==> src/rtl/sha1_pkg.sv <==
// Shared SHA-1 definitions: initial vector, round constants, FSM states and
// the round-dependent boolean function.
package sha1_pkg;

  typedef enum logic [1:0] {
    S_IDLE,
    S_LOAD,
    S_ROUND,
    S_DONE
  } sha1_state_e;

  localparam logic [31:0] IV_H0 = 32'h67452301;
  localparam logic [31:0] IV_H1 = 32'hEFCDAB89;
  localparam logic [31:0] IV_H2 = 32'h98BADCFE;
  localparam logic [31:0] IV_H3 = 32'h10325476;
  localparam logic [31:0] IV_H4 = 32'hC3D2E1F0;
  localparam logic [159:0] SHA1_IV = {IV_H0, IV_H1, IV_H2, IV_H3, IV_H4};

  localparam logic [31:0] K_0_19  = 32'h5A827999;
  localparam logic [31:0] K_20_39 = 32'h6ED9EBA1;
  localparam logic [31:0] K_40_59 = 32'h8F1BBCDC;
  localparam logic [31:0] K_60_79 = 32'hCA62C1D6;

  function automatic logic [31:0] sha1_k(input logic [6:0] t);
    if (t < 7'd20)      return K_0_19;
    else if (t < 7'd40) return K_20_39;
    else if (t < 7'd60) return K_40_59;
    else                return K_60_79;
  endfunction

  // Ch for rounds 0-19, Maj for 40-59, parity otherwise.
  function automatic logic [31:0] sha1_f(input logic [6:0] t, input logic [31:0] b,
                                         input logic [31:0] c, input logic [31:0] d);
    if (t < 7'd20)      return (b & c) | (~b & d);
    else if (t < 7'd40) return b ^ c ^ d;
    else if (t < 7'd60) return (b & c) | (b & d) | (c & d);
    else                return b ^ c ^ d;
  endfunction

endpackage

==> src/rtl/sha1_round.sv <==
// One combinational SHA-1 round; working variables packed as {a,b,c,d,e}.
module sha1_round
  import sha1_pkg::*;
(
  input  logic [6:0]   t_i,
  input  logic [31:0]  w_i,
  input  logic [159:0] st_i,
  output logic [159:0] st_o
);

  logic [31:0] a, b, c, d, e;
  logic [31:0] temp;

  assign {a, b, c, d, e} = st_i;
  assign temp = {a[26:0], a[31:27]} + sha1_f(t_i, b, c, d) + e + sha1_k(t_i) + w_i;
  assign st_o = {temp, a, {b[1:0], b[31:2]}, c, d};

endmodule

==> src/rtl/sha1_core_param.sv <==
// SHA-1 compression core with configurable beat width and rounds per clock;
// chains digests across blocks through an internal CV register.
module sha1_core_param
  import sha1_pkg::*;
#(
  parameter int DIN_W       = 32,
  parameter int RND_PER_CYC = 1
) (
  input  logic             clk,
  input  logic             rst_n,
  input  logic             din_vld,
  output logic             din_rdy,
  input  logic [DIN_W-1:0] din,
  input  logic             use_prec_cv,
  output logic             busy,
  output logic             dout_vld,
  output logic [159:0]     dout
);

  localparam int WPB     = DIN_W / 32;
  localparam int BEATS   = 512 / DIN_W;
  localparam int RND_CYC = 80 / RND_PER_CYC;

  generate
    if (!((DIN_W == 32 || DIN_W == 64) &&
          (RND_PER_CYC == 1 || RND_PER_CYC == 2 || RND_PER_CYC == 4 || RND_PER_CYC == 5)))
    begin : g_bad_param
      $error("sha1_core_param: illegal DIN_W or RND_PER_CYC");
    end
  endgenerate

  sha1_state_e  state_q, state_d;
  logic [3:0]   beat_cnt_q, beat_cnt_d;
  logic [6:0]   rnd_cnt_q, rnd_cnt_d;
  logic         rdy_en_q;
  logic [31:0]  w_q [16];
  logic [31:0]  w_d [16];
  logic [31:0]  ext [16+RND_PER_CYC];
  logic [159:0] wv_q, wv_d;
  logic [159:0] cv_q, cv_d;
  logic [159:0] dout_q, dout_d;
  logic [159:0] chain [RND_PER_CYC+1];
  logic [159:0] cv_sum;
  logic         accept;

  // rdy_en_q keeps din_rdy low until the first edge after reset release.
  assign din_rdy  = rdy_en_q && (state_q == S_IDLE || state_q == S_LOAD);
  assign accept   = din_vld && din_rdy;
  assign busy     = (state_q != S_IDLE);
  assign dout_vld = (state_q == S_DONE);
  assign dout     = dout_q;

  // ext[0..15] is the live window, ext[16..] the words expanded this cycle.
  always_comb begin : sched_expand
    logic [31:0] x;
    x = '0;
    for (int j = 0; j < 16; j++) ext[j] = w_q[j];
    for (int m = 0; m < RND_PER_CYC; m++) begin
      x = ext[13+m] ^ ext[8+m] ^ ext[2+m] ^ ext[m];
      ext[16+m] = {x[30:0], x[31]};
    end
  end

  assign chain[0] = wv_q;

  for (genvar i = 0; i < RND_PER_CYC; i++) begin : g_rnd
    logic [6:0] t_idx;
    assign t_idx = 7'(int'(rnd_cnt_q) * RND_PER_CYC + i);
    sha1_round u_round (
      .t_i  (t_idx),
      .w_i  (ext[i]),
      .st_i (chain[i]),
      .st_o (chain[i+1])
    );
  end

  always_comb begin
    cv_sum = '0;
    for (int k = 0; k < 5; k++)
      cv_sum[32*k +: 32] = cv_q[32*k +: 32] + chain[RND_PER_CYC][32*k +: 32];
  end

  always_comb begin
    state_d    = state_q;
    beat_cnt_d = beat_cnt_q;
    rnd_cnt_d  = rnd_cnt_q;
    w_d        = w_q;
    wv_d       = wv_q;
    cv_d       = cv_q;
    dout_d     = dout_q;

    case (state_q)
      S_IDLE, S_LOAD: begin
        if (accept) begin
          for (int k = 0; k < WPB; k++)
            w_d[4'(int'(beat_cnt_q) * WPB + k)] = din[DIN_W-1-32*k -: 32];
          // The chaining value is chosen once, with the first beat of a block.
          if (state_q == S_IDLE) begin
            wv_d = use_prec_cv ? cv_q : SHA1_IV;
            cv_d = wv_d;
          end
          if (beat_cnt_q == 4'(BEATS - 1)) begin
            beat_cnt_d = '0;
            rnd_cnt_d  = '0;
            state_d    = S_ROUND;
          end else begin
            beat_cnt_d = beat_cnt_q + 4'd1;
            state_d    = S_LOAD;
          end
        end
      end
      S_ROUND: begin
        wv_d = chain[RND_PER_CYC];
        for (int j = 0; j < 16; j++) w_d[j] = ext[j+RND_PER_CYC];
        rnd_cnt_d = rnd_cnt_q + 7'd1;
        if (rnd_cnt_q == 7'(RND_CYC - 1)) begin
          rnd_cnt_d = '0;
          cv_d      = cv_sum;
          dout_d    = cv_sum;
          state_d   = S_DONE;
        end
      end
      S_DONE:  state_d = S_IDLE;
      default: state_d = S_IDLE;
    endcase
  end

  always_ff @(posedge clk or negedge rst_n) begin
    if (!rst_n) begin
      state_q    <= S_IDLE;
      beat_cnt_q <= '0;
      rnd_cnt_q  <= '0;
      rdy_en_q   <= 1'b0;
      for (int j = 0; j < 16; j++) w_q[j] <= '0;
      wv_q       <= '0;
      cv_q       <= SHA1_IV;
      dout_q     <= '0;
    end else begin
      state_q    <= state_d;
      beat_cnt_q <= beat_cnt_d;
      rnd_cnt_q  <= rnd_cnt_d;
      rdy_en_q   <= 1'b1;
      w_q        <= w_d;
      wv_q       <= wv_d;
      cv_q       <= cv_d;
      dout_q     <= dout_d;
    end
  end

endmodule

==> config.mk <==
export PLATFORM = ihp-sg13g2
export DESIGN_NAME = sha1_core_param
export DESIGN_NICKNAME = d
export VERILOG_FILES = /design/src/rtl/sha1_pkg.sv /design/src/rtl/sha1_round.sv /design/src/rtl/sha1_core_param.sv
export SDC_FILE = /design/constraint.sdc
export NUM_CORES = 2
export LEC_CHECK = 0
export BUFFER_PORTS_ARGS = -buffer_cell sg13g2_buf_2
export CORE_ASPECT_RATIO = 0.75
export CORE_MARGIN = 24
export CORE_UTILIZATION = 44
export DETAILED_ROUTE_END_ITERATION = 7
export GPL_ROUTABILITY_DRIVEN = 0
export SETUP_SLACK_MARGIN = 0.3
export SYNTH_ARGS = -nofsm -noshare
export SYNTH_HDL_FRONTEND = slang
export SYNTH_SLANG_ARGS = --single-unit
export TNS_END_PERCENT = 100
==> constraint.sdc <==
create_clock -name clk -period 9.9 [get_ports clk]
set_input_delay 0.99 -clock clk [delete_from_list [all_inputs] [get_ports clk]]
set_output_delay 0.99 -clock clk [all_outputs]
set_load 0.01 [all_outputs]
==> ihp-sg13g2_excerpts/config.mk <==
# From ihp-sg13g2/config.mk (excerpt)
# A value set with ?= is a default, which the design's own settings replace.
export DONT_USE_CELLS += \
sg13g2_lgcp_1 \
sg13g2_sighold \
sg13g2_slgcp_1 \
sg13g2_dfrbp_2
export IO_PLACER_V ?= Metal2
export IO_PLACER_H ?= Metal3
export MIN_ROUTING_LAYER    ?= Metal2
export MAX_ROUTING_LAYER    ?= Metal5
==> ihp-sg13g2_excerpts/tech.lef <==
# From ihp-sg13g2/lef/sg13g2_tech.lef (excerpt)
LAYER Metal2
  TYPE ROUTING ;
  DIRECTION VERTICAL ;
  PITCH 0.48 ;
  WIDTH 0.20 ;
END Metal2
LAYER Metal3
  TYPE ROUTING ;
  DIRECTION HORIZONTAL ;
  PITCH 0.42 ;
  WIDTH 0.20 ;
END Metal3
LAYER Metal4
  TYPE ROUTING ;
  DIRECTION VERTICAL ;
  PITCH 0.48 ;
  WIDTH 0.20 ;
END Metal4
LAYER Metal5
  TYPE ROUTING ;
  DIRECTION HORIZONTAL ;
  PITCH 0.42 ;
  WIDTH 0.20 ;
END Metal5
# From ihp-sg13g2/lef/sg13g2_stdcell.lef (excerpt)
SITE CoreSite
  CLASS CORE ;
  SIZE 0.48 BY 3.78 ;
END CoreSite
==> ihp-sg13g2_excerpts/setRC.tcl <==
# From ihp-sg13g2/setRC.tcl (excerpt)
# Resistance in kohm and capacitance in pF, per um of wire. Final timing uses extracted values instead.
set_layer_rc -layer Metal2 -resistance 2.53519E-03 -capacitance 1.69121E-04
set_layer_rc -layer Metal3 -resistance 1.54329E-03 -capacitance 1.82832E-04
set_layer_rc -layer Metal4 -resistance 6.31424E-04 -capacitance 1.66454E-04
set_layer_rc -layer Metal5 -resistance 6.84051E-04 -capacitance 8.57431E-05
set_wire_rc -signal -resistance 2.07259E-03 -capacitance 1.73072E-04
set_wire_rc -clock -resistance 2.48603E-03 -capacitance 1.44812E-04
==> ihp-sg13g2_excerpts/cells.lib <==
/* An excerpt, not the whole library; the values are those that the flow read. Cells: for some kinds
   of gate, the type with the most total area after synthesis. Some cells of the worst setup path
   after layout are included. Delay tables are given for some arcs of that path, cut to the rows and
   columns near its slews and loads. Of an arc's conditions, only those that set its delay on the
   path are kept. Everything else is left out. */
/* ihp-sg13g2/lib/sg13g2_stdcell_typ_1p20V_25C.lib */
library (sg13g2_stdcell_typ_1p20V_25C) {
  delay_model : table_lookup;
  capacitive_load_unit (1,pf);
  leakage_power_unit : "1pW";
  time_unit : "1ns";
  voltage_unit : "1V";
  nom_temperature : 25;
  nom_voltage : 1.2;
  operating_conditions (sg13g2_stdcell_typ_1p20V_25C) {
    process : 1;
    temperature : 25;
    voltage : 1.2;
  }
  lu_table_template (TIMING_DELAY_7x7ds1) {
    variable_1 : input_net_transition;
    variable_2 : total_output_net_capacitance;
  }
  cell (sg13g2_a22oi_1) {
    area : 10.8486;
    pin (Y) {
      direction : "output";
      function : "!((A1*A2)+(B1*B2))";
      max_capacitance : 0.3;
      timing () {
        related_pin : "A1";
        timing_sense : negative_unate;
        timing_type : combinational;
        when : "(A2 * B1)";
        cell_fall (TIMING_DELAY_7x7ds1) {
          index_1 ("0.0966, 0.174, 0.3294, 0.6408");
          index_2 ("0.001, 0.0234");
          values ( \
            "0.0760862, 0.181709", \
            "0.0964667, 0.219119", \
            "0.125164, 0.278817", \
            "0.165257, 0.368365" \
          );
        }
      }
    }
    pin (A1) {
      direction : "input";
      capacitance : 0.00310361;
      rise_capacitance : 0.00308057;
      fall_capacitance : 0.00312665;
    }
    pin (A2) {
      direction : "input";
      capacitance : 0.00309569;
      rise_capacitance : 0.00314706;
      fall_capacitance : 0.00304433;
    }
    pin (B1) {
      direction : "input";
      capacitance : 0.00303787;
      rise_capacitance : 0.00317505;
      fall_capacitance : 0.0029007;
    }
    pin (B2) {
      direction : "input";
      capacitance : 0.00301539;
      rise_capacitance : 0.00307879;
      fall_capacitance : 0.002952;
    }
  }
  cell (sg13g2_and3_2) {
    area : 12.7008;
    pin (X) {
      direction : "output";
      function : "(A*B*C)";
      max_capacitance : 0.6;
      timing () {
        related_pin : "B";
        timing_sense : positive_unate;
        timing_type : combinational;
        cell_rise (TIMING_DELAY_7x7ds1) {
          index_1 ("0.0966, 0.174, 0.3294, 0.6408");
          index_2 ("0.001, 0.0468");
          values ( \
            "0.153584, 0.242931", \
            "0.179479, 0.270298", \
            "0.220003, 0.314374", \
            "0.280307, 0.381701" \
          );
        }
      }
    }
    pin (A) {
      direction : "input";
      capacitance : 0.00255446;
      rise_capacitance : 0.00255073;
      fall_capacitance : 0.00255819;
    }
    pin (B) {
      direction : "input";
      capacitance : 0.00252396;
      rise_capacitance : 0.00257083;
      fall_capacitance : 0.00247709;
    }
    pin (C) {
      direction : "input";
      capacitance : 0.00252784;
      rise_capacitance : 0.00258596;
      fall_capacitance : 0.00246972;
    }
  }
  cell (sg13g2_buf_1) {
    area : 7.2576;
    pin (X) {
      direction : "output";
      function : "A";
      max_capacitance : 0.3;
      timing () {
        related_pin : "A";
        timing_sense : positive_unate;
        timing_type : combinational;
        cell_rise (TIMING_DELAY_7x7ds1) {
          index_1 ("0.0186, 0.0966, 0.174, 0.3294");
          index_2 ("0.0234, 0.039, 0.0648");
          values ( \
            "0.115315, 0.158891, 0.230819", \
            "0.149228, 0.192875, 0.26469", \
            "0.170779, 0.214343, 0.286279", \
            "0.202704, 0.246186, 0.317797" \
          );
        }
      }
    }
    pin (A) {
      direction : "input";
      capacitance : 0.00226339;
      rise_capacitance : 0.00229273;
      fall_capacitance : 0.00223405;
    }
  }
  cell (sg13g2_dfrbpq_1) {
    area : 48.9888;
    cell_leakage_power : 510.516;
    pin (Q) {
      direction : "output";
      function : "IQ";
      max_capacitance : 0.3;
      timing () {
        related_pin : "CLK";
        timing_sense : non_unate;
        timing_type : rising_edge;
        cell_rise (TIMING_DELAY_7x7ds1) {
          index_1 ("0.0186, 0.0966");
          index_2 ("0.001, 0.0234, 0.039");
          values ( \
            "0.156312, 0.221556, 0.264872", \
            "0.193883, 0.259702, 0.303134" \
          );
        }
      }
    }
    pin (CLK) {
      direction : "input";
      capacitance : 0.00276968;
      rise_capacitance : 0.00296935;
      fall_capacitance : 0.00253673;
    }
    pin (D) {
      direction : "input";
      capacitance : 0.00141962;
      rise_capacitance : 0.00140953;
      fall_capacitance : 0.00142972;
    }
    pin (RESET_B) {
      direction : "input";
      capacitance : 0.00508666;
      rise_capacitance : 0.00509659;
      fall_capacitance : 0.00507838;
    }
    ff (IQ,IQN) {
      clear : "RESET_B'";
      clocked_on : "CLK";
      next_state : "D";
    }
  }
  cell (sg13g2_nor2_1) {
    area : 7.2576;
    pin (Y) {
      direction : "output";
      function : "!(A+B)";
      max_capacitance : 0.3;
      timing () {
        related_pin : "B";
        timing_sense : negative_unate;
        timing_type : combinational;
        cell_fall (TIMING_DELAY_7x7ds1) {
          index_1 ("0.174, 0.3294");
          index_2 ("0.001, 0.0234");
          values ( \
            "0.0545436, 0.154157", \
            "0.0688692, 0.205559" \
          );
        }
      }
    }
    pin (A) {
      direction : "input";
      capacitance : 0.00304068;
      rise_capacitance : 0.00301218;
      fall_capacitance : 0.00306918;
    }
    pin (B) {
      direction : "input";
      capacitance : 0.00291906;
      rise_capacitance : 0.00299277;
      fall_capacitance : 0.00284534;
    }
  }
  cell (sg13g2_o21ai_1) {
    area : 9.072;
    cell_leakage_power : 126.64;
    pin (Y) {
      direction : "output";
      function : "!((A1+A2)*B1)";
      max_capacitance : 0.3;
      timing () {
        related_pin : "B1";
        timing_sense : negative_unate;
        timing_type : combinational;
        when : "(!A1 * A2)";
        cell_fall (TIMING_DELAY_7x7ds1) {
          index_1 ("0.0186, 0.0966, 0.174");
          index_2 ("0.001, 0.0234, 0.039");
          values ( \
            "0.0305325, 0.125421, 0.189685", \
            "0.0513187, 0.164905, 0.230136", \
            "0.0623565, 0.198658, 0.268314" \
          );
        }
      }
    }
    pin (A1) {
      direction : "input";
      capacitance : 0.00337155;
      rise_capacitance : 0.00346418;
      fall_capacitance : 0.00327892;
    }
    pin (A2) {
      direction : "input";
      capacitance : 0.0033406;
      rise_capacitance : 0.00352754;
      fall_capacitance : 0.00315366;
    }
    pin (B1) {
      direction : "input";
      capacitance : 0.00320963;
      rise_capacitance : 0.00329962;
      fall_capacitance : 0.00311964;
    }
  }
  cell (sg13g2_xnor2_1) {
    area : 14.5152;
    cell_leakage_power : 194.767;
    pin (Y) {
      direction : "output";
      function : "!(A^B)";
      max_capacitance : 0.3;
    }
    pin (A) {
      direction : "input";
      capacitance : 0.00562179;
      rise_capacitance : 0.00565498;
      fall_capacitance : 0.0055886;
    }
    pin (B) {
      direction : "input";
      capacitance : 0.00508831;
      rise_capacitance : 0.00510961;
      fall_capacitance : 0.00506701;
    }
  }
}
Cells and area after synthesis, for the excerpt's cell types.
Instances and area: dfrbpq_1 (count 1006, area of all instances 49282.7 µm²); o21ai_1 (count 975, area of all instances 8845.2 µm²); xnor2_1 (count 504, area of all instances 7315.7 µm²); buf_1 (count 809, area of all instances 5871.4 µm²); nor2_1 (count 446, area of all instances 3236.9 µm²); a22oi_1 (count 154, area of all instances 1670.7 µm²); and3_2 (count 3, area of all instances 38.1 µm²); types not in the excerpt (35) (count 3674, area of all instances 36652.7 µm²); all cells (count 7571, area of all instances 112913.4 µm²).

Slew, load and delay along the final worst setup path. Loads are pin plus wire capacitance. Wire resistance can move a delay away from a plain table lookup.

Path kind: reg-to-reg. Clock arrival at the launching flip-flop: 0.4225 ns.

Arcs: dfrbpq_1 (timing arc CLK->Q, edge in and out rise->rise, input wire delay 0.0000 ns, input transition 0.0235 ns, fanout 6, load 0.0307 pF, cell delay 0.2441 ns); o21ai_1 (timing arc B1->Y, edge in and out rise->fall, input wire delay 0.0002 ns, input transition 0.1301 ns, fanout 6, load 0.0278 pF, cell delay 0.1983 ns); nor3_2 (timing arc C->Y, edge in and out fall->rise, input wire delay 0.0003 ns, input transition 0.1785 ns, fanout 6, load 0.0296 pF, cell delay 0.2282 ns); buf_1 (timing arc A->X, edge in and out rise->rise, input wire delay 0.0004 ns, input transition 0.2269 ns, fanout 8, load 0.0379 pF, cell delay 0.2216 ns); buf_1 (timing arc A->X, edge in and out rise->rise, input wire delay 0.0007 ns, input transition 0.1603 ns, fanout 8, load 0.0538 pF, cell delay 0.2506 ns); buf_1 (timing arc A->X, edge in and out rise->rise, input wire delay 0.0007 ns, input transition 0.2239 ns, fanout 8, load 0.0414 pF, cell delay 0.2307 ns); nor2_1 (timing arc B->Y, edge in and out rise->fall, input wire delay 0.0009 ns, input transition 0.1742 ns, fanout 2, load 0.0099 pF, cell delay 0.0942 ns); a21o_1 (timing arc A2->X, edge in and out fall->fall, input wire delay 0.0001 ns, input transition 0.0658 ns, fanout 6, load 0.0239 pF, cell delay 0.1853 ns); o21ai_1 (timing arc A1->Y, edge in and out fall->rise, input wire delay 0.0001 ns, input transition 0.0861 ns, fanout 2, load 0.0080 pF, cell delay 0.1413 ns); nand4_1 (timing arc D->Y, edge in and out rise->fall, input wire delay 0.0001 ns, input transition 0.1396 ns, fanout 1, load 0.0065 pF, cell delay 0.1640 ns); xnor2_1 (timing arc B->Y, edge in and out fall->rise, input wire delay 0.0001 ns, input transition 0.1222 ns, fanout 5, load 0.0305 pF, cell delay 0.2686 ns); a22oi_1 (timing arc A2->Y, edge in and out rise->fall, input wire delay 0.0007 ns, input transition 0.2750 ns, fanout 4, load 0.0162 pF, cell delay 0.2064 ns); [... 9 more ...]; and3_2 (timing arc B->X, edge in and out rise->rise, input wire delay 0.0002 ns, input transition 0.2053 ns, fanout 2, load 0.0100 pF, cell delay 0.2055 ns); o21ai_1 (timing arc A2->Y, edge in and out rise->fall, input wire delay 0.0001 ns, input transition 0.0493 ns, fanout 1, load 0.0055 pF, cell delay 0.0683 ns); a221oi_1 (timing arc A1->Y, edge in and out fall->rise, input wire delay 0.0001 ns, input transition 0.0831 ns, fanout 3, load 0.0196 pF, cell delay 0.2984 ns); a22oi_1 (timing arc A1->Y, edge in and out rise->fall, input wire delay 0.0005 ns, input transition 0.3006 ns, fanout 3, load 0.0150 pF, cell delay 0.2125 ns); a21o_2 (timing arc B1->X, edge in and out fall->fall, input wire delay 0.0001 ns, input transition 0.1552 ns, fanout 4, load 0.0172 pF, cell delay 0.1990 ns); and2_1 (timing arc A->X, edge in and out fall->fall, input wire delay 0.0002 ns, input transition 0.0522 ns, fanout 1, load 0.0037 pF, cell delay 0.0777 ns); a221oi_1 (timing arc B2->Y, edge in and out fall->rise, input wire delay 0.0000 ns, input transition 0.0241 ns, fanout 5, load 0.0235 pF, cell delay 0.3095 ns); nand4_1 (timing arc D->Y, edge in and out rise->fall, input wire delay 0.0005 ns, input transition 0.3465 ns, fanout 1, load 0.0058 pF, cell delay 0.1977 ns); a221oi_1 (timing arc B2->Y, edge in and out fall->rise, input wire delay 0.0001 ns, input transition 0.1182 ns, fanout 2, load 0.0105 pF, cell delay 0.2278 ns); nor4_2 (timing arc A->Y, edge in and out rise->fall, input wire delay 0.0002 ns, input transition 0.1986 ns, fanout 2, load 0.0142 pF, cell delay 0.1131 ns); mux2_1 (timing arc S->X, edge in and out fall->fall, input wire delay 0.0002 ns, input transition 0.0742 ns, fanout 1, load 0.0046 pF, cell delay 0.1406 ns); a21o_1 (timing arc B1->X, edge in and out fall->fall, input wire delay 0.0000 ns, input transition 0.0394 ns, fanout 1, load 0.0045 pF, cell delay 0.1088 ns).

Arrival time: 7.1014 ns. Data required time: 10.2073 ns. Path slack: 3.1059 ns.

==> results.cfg <==
[clock_tree]
cts_made_buffers = 175
hold_buffers = 0
cts_setup_buffers = 0
clk_latency_ns = 0.43
ctsResizeCount = 0
cts_max_path_buffers = 4
htree_levels = 5
clkTransAtPathRegs_ns = 0.02
clockRootBuffer = buf_16
cts.sinks = 1006
cts_tree = built

[placement]
hpwl_um = 202000
dp_cells = 7594
portBuffers = 198

[drt]
metal3_length_um = 133000
viasPerCell = 6.74
post-route-drc-count = 0
wl_per_cell_um = 32.9
dr.pass1.iters = 5
wl_metal4_um = 7500
antenna_left = 0
via_count = 52383
routedLengthmetal2_um = 114000
drt_iter0_drc = 3135
wirelength_um = 255000

[cells_and_area]
fillers = 14643
n_antenna_cell = 0
stdcell_count = 7772
nNetsFinal = 7807
syn_to_final_growth_pct = 6.78
drive_above_1_share = 0.0543

[logic_synthesis]
synth.area.top_cells = dfrbpq_1, o21ai_1, xnor2_1, nand2_1, buf_1
yosysSeqAreaShare = 0.436
syn_nets = 7607
avgSynthCellArea_sq_um = 14.9
ys_warn_count = 1
syn_inst = 7571
yosysTopAreaCellShare = 0.436
netlist_area_sq_mm = 0.113
synth_largest_area_cell = dfrbpq_1
ys_seq_elements = 1006
synth_cell_type_count = 42

[floorplan]
io_pins = 199
initial_core_util = 0.444
taps = 0
core_sq_mm = 0.254
fp.dieW_um = 633
die_height_um = 487
dieArea_sq_mm = 0.308
rows = 115

[hold_path]
min_path_type = reg2reg

[critical_path]
crit_path_top_delay_cell = a221oi_1
path_buf_inv = 3
worstPathArrival_ns = 7.10
path_max_fanout = 8
worstPathRequired_ns = 10.21
path_delay_family = compound AO/OA/AOI/OAI gates
crit_path_end_kind = register
startpoint_type = register
cpMostUsedCell = a221oi_1
critPathMaxStageDelay_ns = 0.41
worstSetupPathType = reg2reg

[sta]
tightest_slew_ns = 0.878
drv_slew = 0
grt_setup_unrepaired = no
drv_fanout = 1
fin_skew_ns = 0.0156
finalSetupViolations = 0
hold_viol = 0
post-route-period-util = 0.686
slew_headroom = 0.650
setup_tns_ns = 0
fmax_ghz = 0.147
min_period_ns = 6.79

[run_status]
outcome = finished, violations left
violations = fanout limit

[global_route]
grt_max_degree = 17
antenna_found_initial = 0
grt_pass1_vias = 52368
grt_pass1_wl_um = 380000
overflow = 0
grt_use_total = 0.104

[job]
maxCapViolCount = 0
## path summary, 6_finish.rpt
| check | depth (start not counted) | slack (ns) | to | start |
|---|---|---|---|---|
| worst max-delay path | 32 | 3.11 | cv_q[159] | rnd_cnt_q[5] |
| worst min-delay path | 2 | 0.27 | ext[402] | ext[370] |
| worst max register to register | 32 | 3.11 | cv_q[159] | rnd_cnt_q[5] |
| worst min register to register | 2 | 0.27 | ext[402] | ext[370] |
| max in group asynchronous | 11 | 6.54 | ext[409] | rst_n |
| min in group asynchronous | 1 | 0.84 | dout[50] | rst_n |
## worst reg2reg max path: cells and delay by family (launching register included)
family,cells,stage delay (ns)
simple gates,9,1.48
compound gates,17,3.62
flops,1,0.24
buf+inv,3,0.70
mux,1,0.14
xor+xnor,2,0.51
## area by class of cell
cell class / count / area, sq um / area share
sequential: 1006 / 49300 / 0.409
timing repair buffer: 961 / 7330 / 0.0608
clock inverter: 1 / 7.26 / 0.0000602
multi-input combinational: 5345 / 54400 / 0.451
tie: 1 / 7.26 / 0.0000602
clock buffer: 177 / 8030 / 0.0666
inverter: 281 / 1530 / 0.0127
## cells by family after synthesis
group	Yosys count	share of synthesized area
xor gates and xnor gates	615	0.0791
buffers and inverters	1219	0.0819
other	1	0.0000643
and+or+nand+nor	2415	0.181
DFF	1006	0.436
muxes	292	0.0469
AOI/OAI and AO/OA	2023	0.175
## state kept, by name, summed over array words and instances, names as in the netlist
signal and count:
rdy_en_q 1, state_q 2, dout 160, cv_q 160, rnd_cnt_q 7, wv_q 160
ext 512, beat_cnt_q 4
## cell usage in the layout, fill, tap and decap left out, types with 9 or more instances in the layout
cell type	instances
buf_1	763
a21oi_2	10
nor3_1	111
nand2_1	870
buf_2	198
and4_1	19
nand3b_1	21
o21ai_1	975
nor4_1	40
nand4_1	74
buf_16	177
a22oi_1	154
nand2b_1	82
or3_1	34
nand3_1	188
a21oi_1	643
xor2_1	111
and3_1	36
a221oi_1	83
nor4_2	9
or2_1	58
mux2_1	292
nor2_1	446
or4_1	14
nor2b_1	311
and2_1	80
inv_1	279
a21o_1	155
xnor2_1	504
dfrbpq_1	1006
## routing by layer
layer   share of wire  track usage  up-vias
Metal5         0.0023     0.000525        -
Metal1              -            -    26471
Metal2           0.45        0.215    24585
Metal3           0.52        0.199     1275
Metal4          0.029      0.00163       52
## Yosys cell counts, drive strengths merged
cell type,count
xor2,111
dfrbpq,1006
and4,20
nor2,451
tiehi,1
buf,938
a221oi,83
nand2,876
nor3,116
a21o,158
inv,281
nand3,188
nor2b,312
mux2,292
a21oi,653
nand4,74
nand3b,21
nand2b,83
nor4,49
xnor2,504
a22oi,154
and3,39
or4,14
or3,34
o21ai,975
and2,80
or2,58
## stage by stage
step                worst slack, ns  area, sq um   util  hold slack, ns
detailed placement             3.35       113000  0.443           0.269
finish                         3.11       121000  0.474           0.273
CTS                            3.27       121000  0.474           0.238
floorplan                      4.62       113000      -           0.260
global placement               3.50       113000  0.443           0.265
global route                   2.65       121000  0.474           0.262
Power is not shown: default switching activity piles up to over one toggle a cycle in this logic, so the estimate is an artifact.
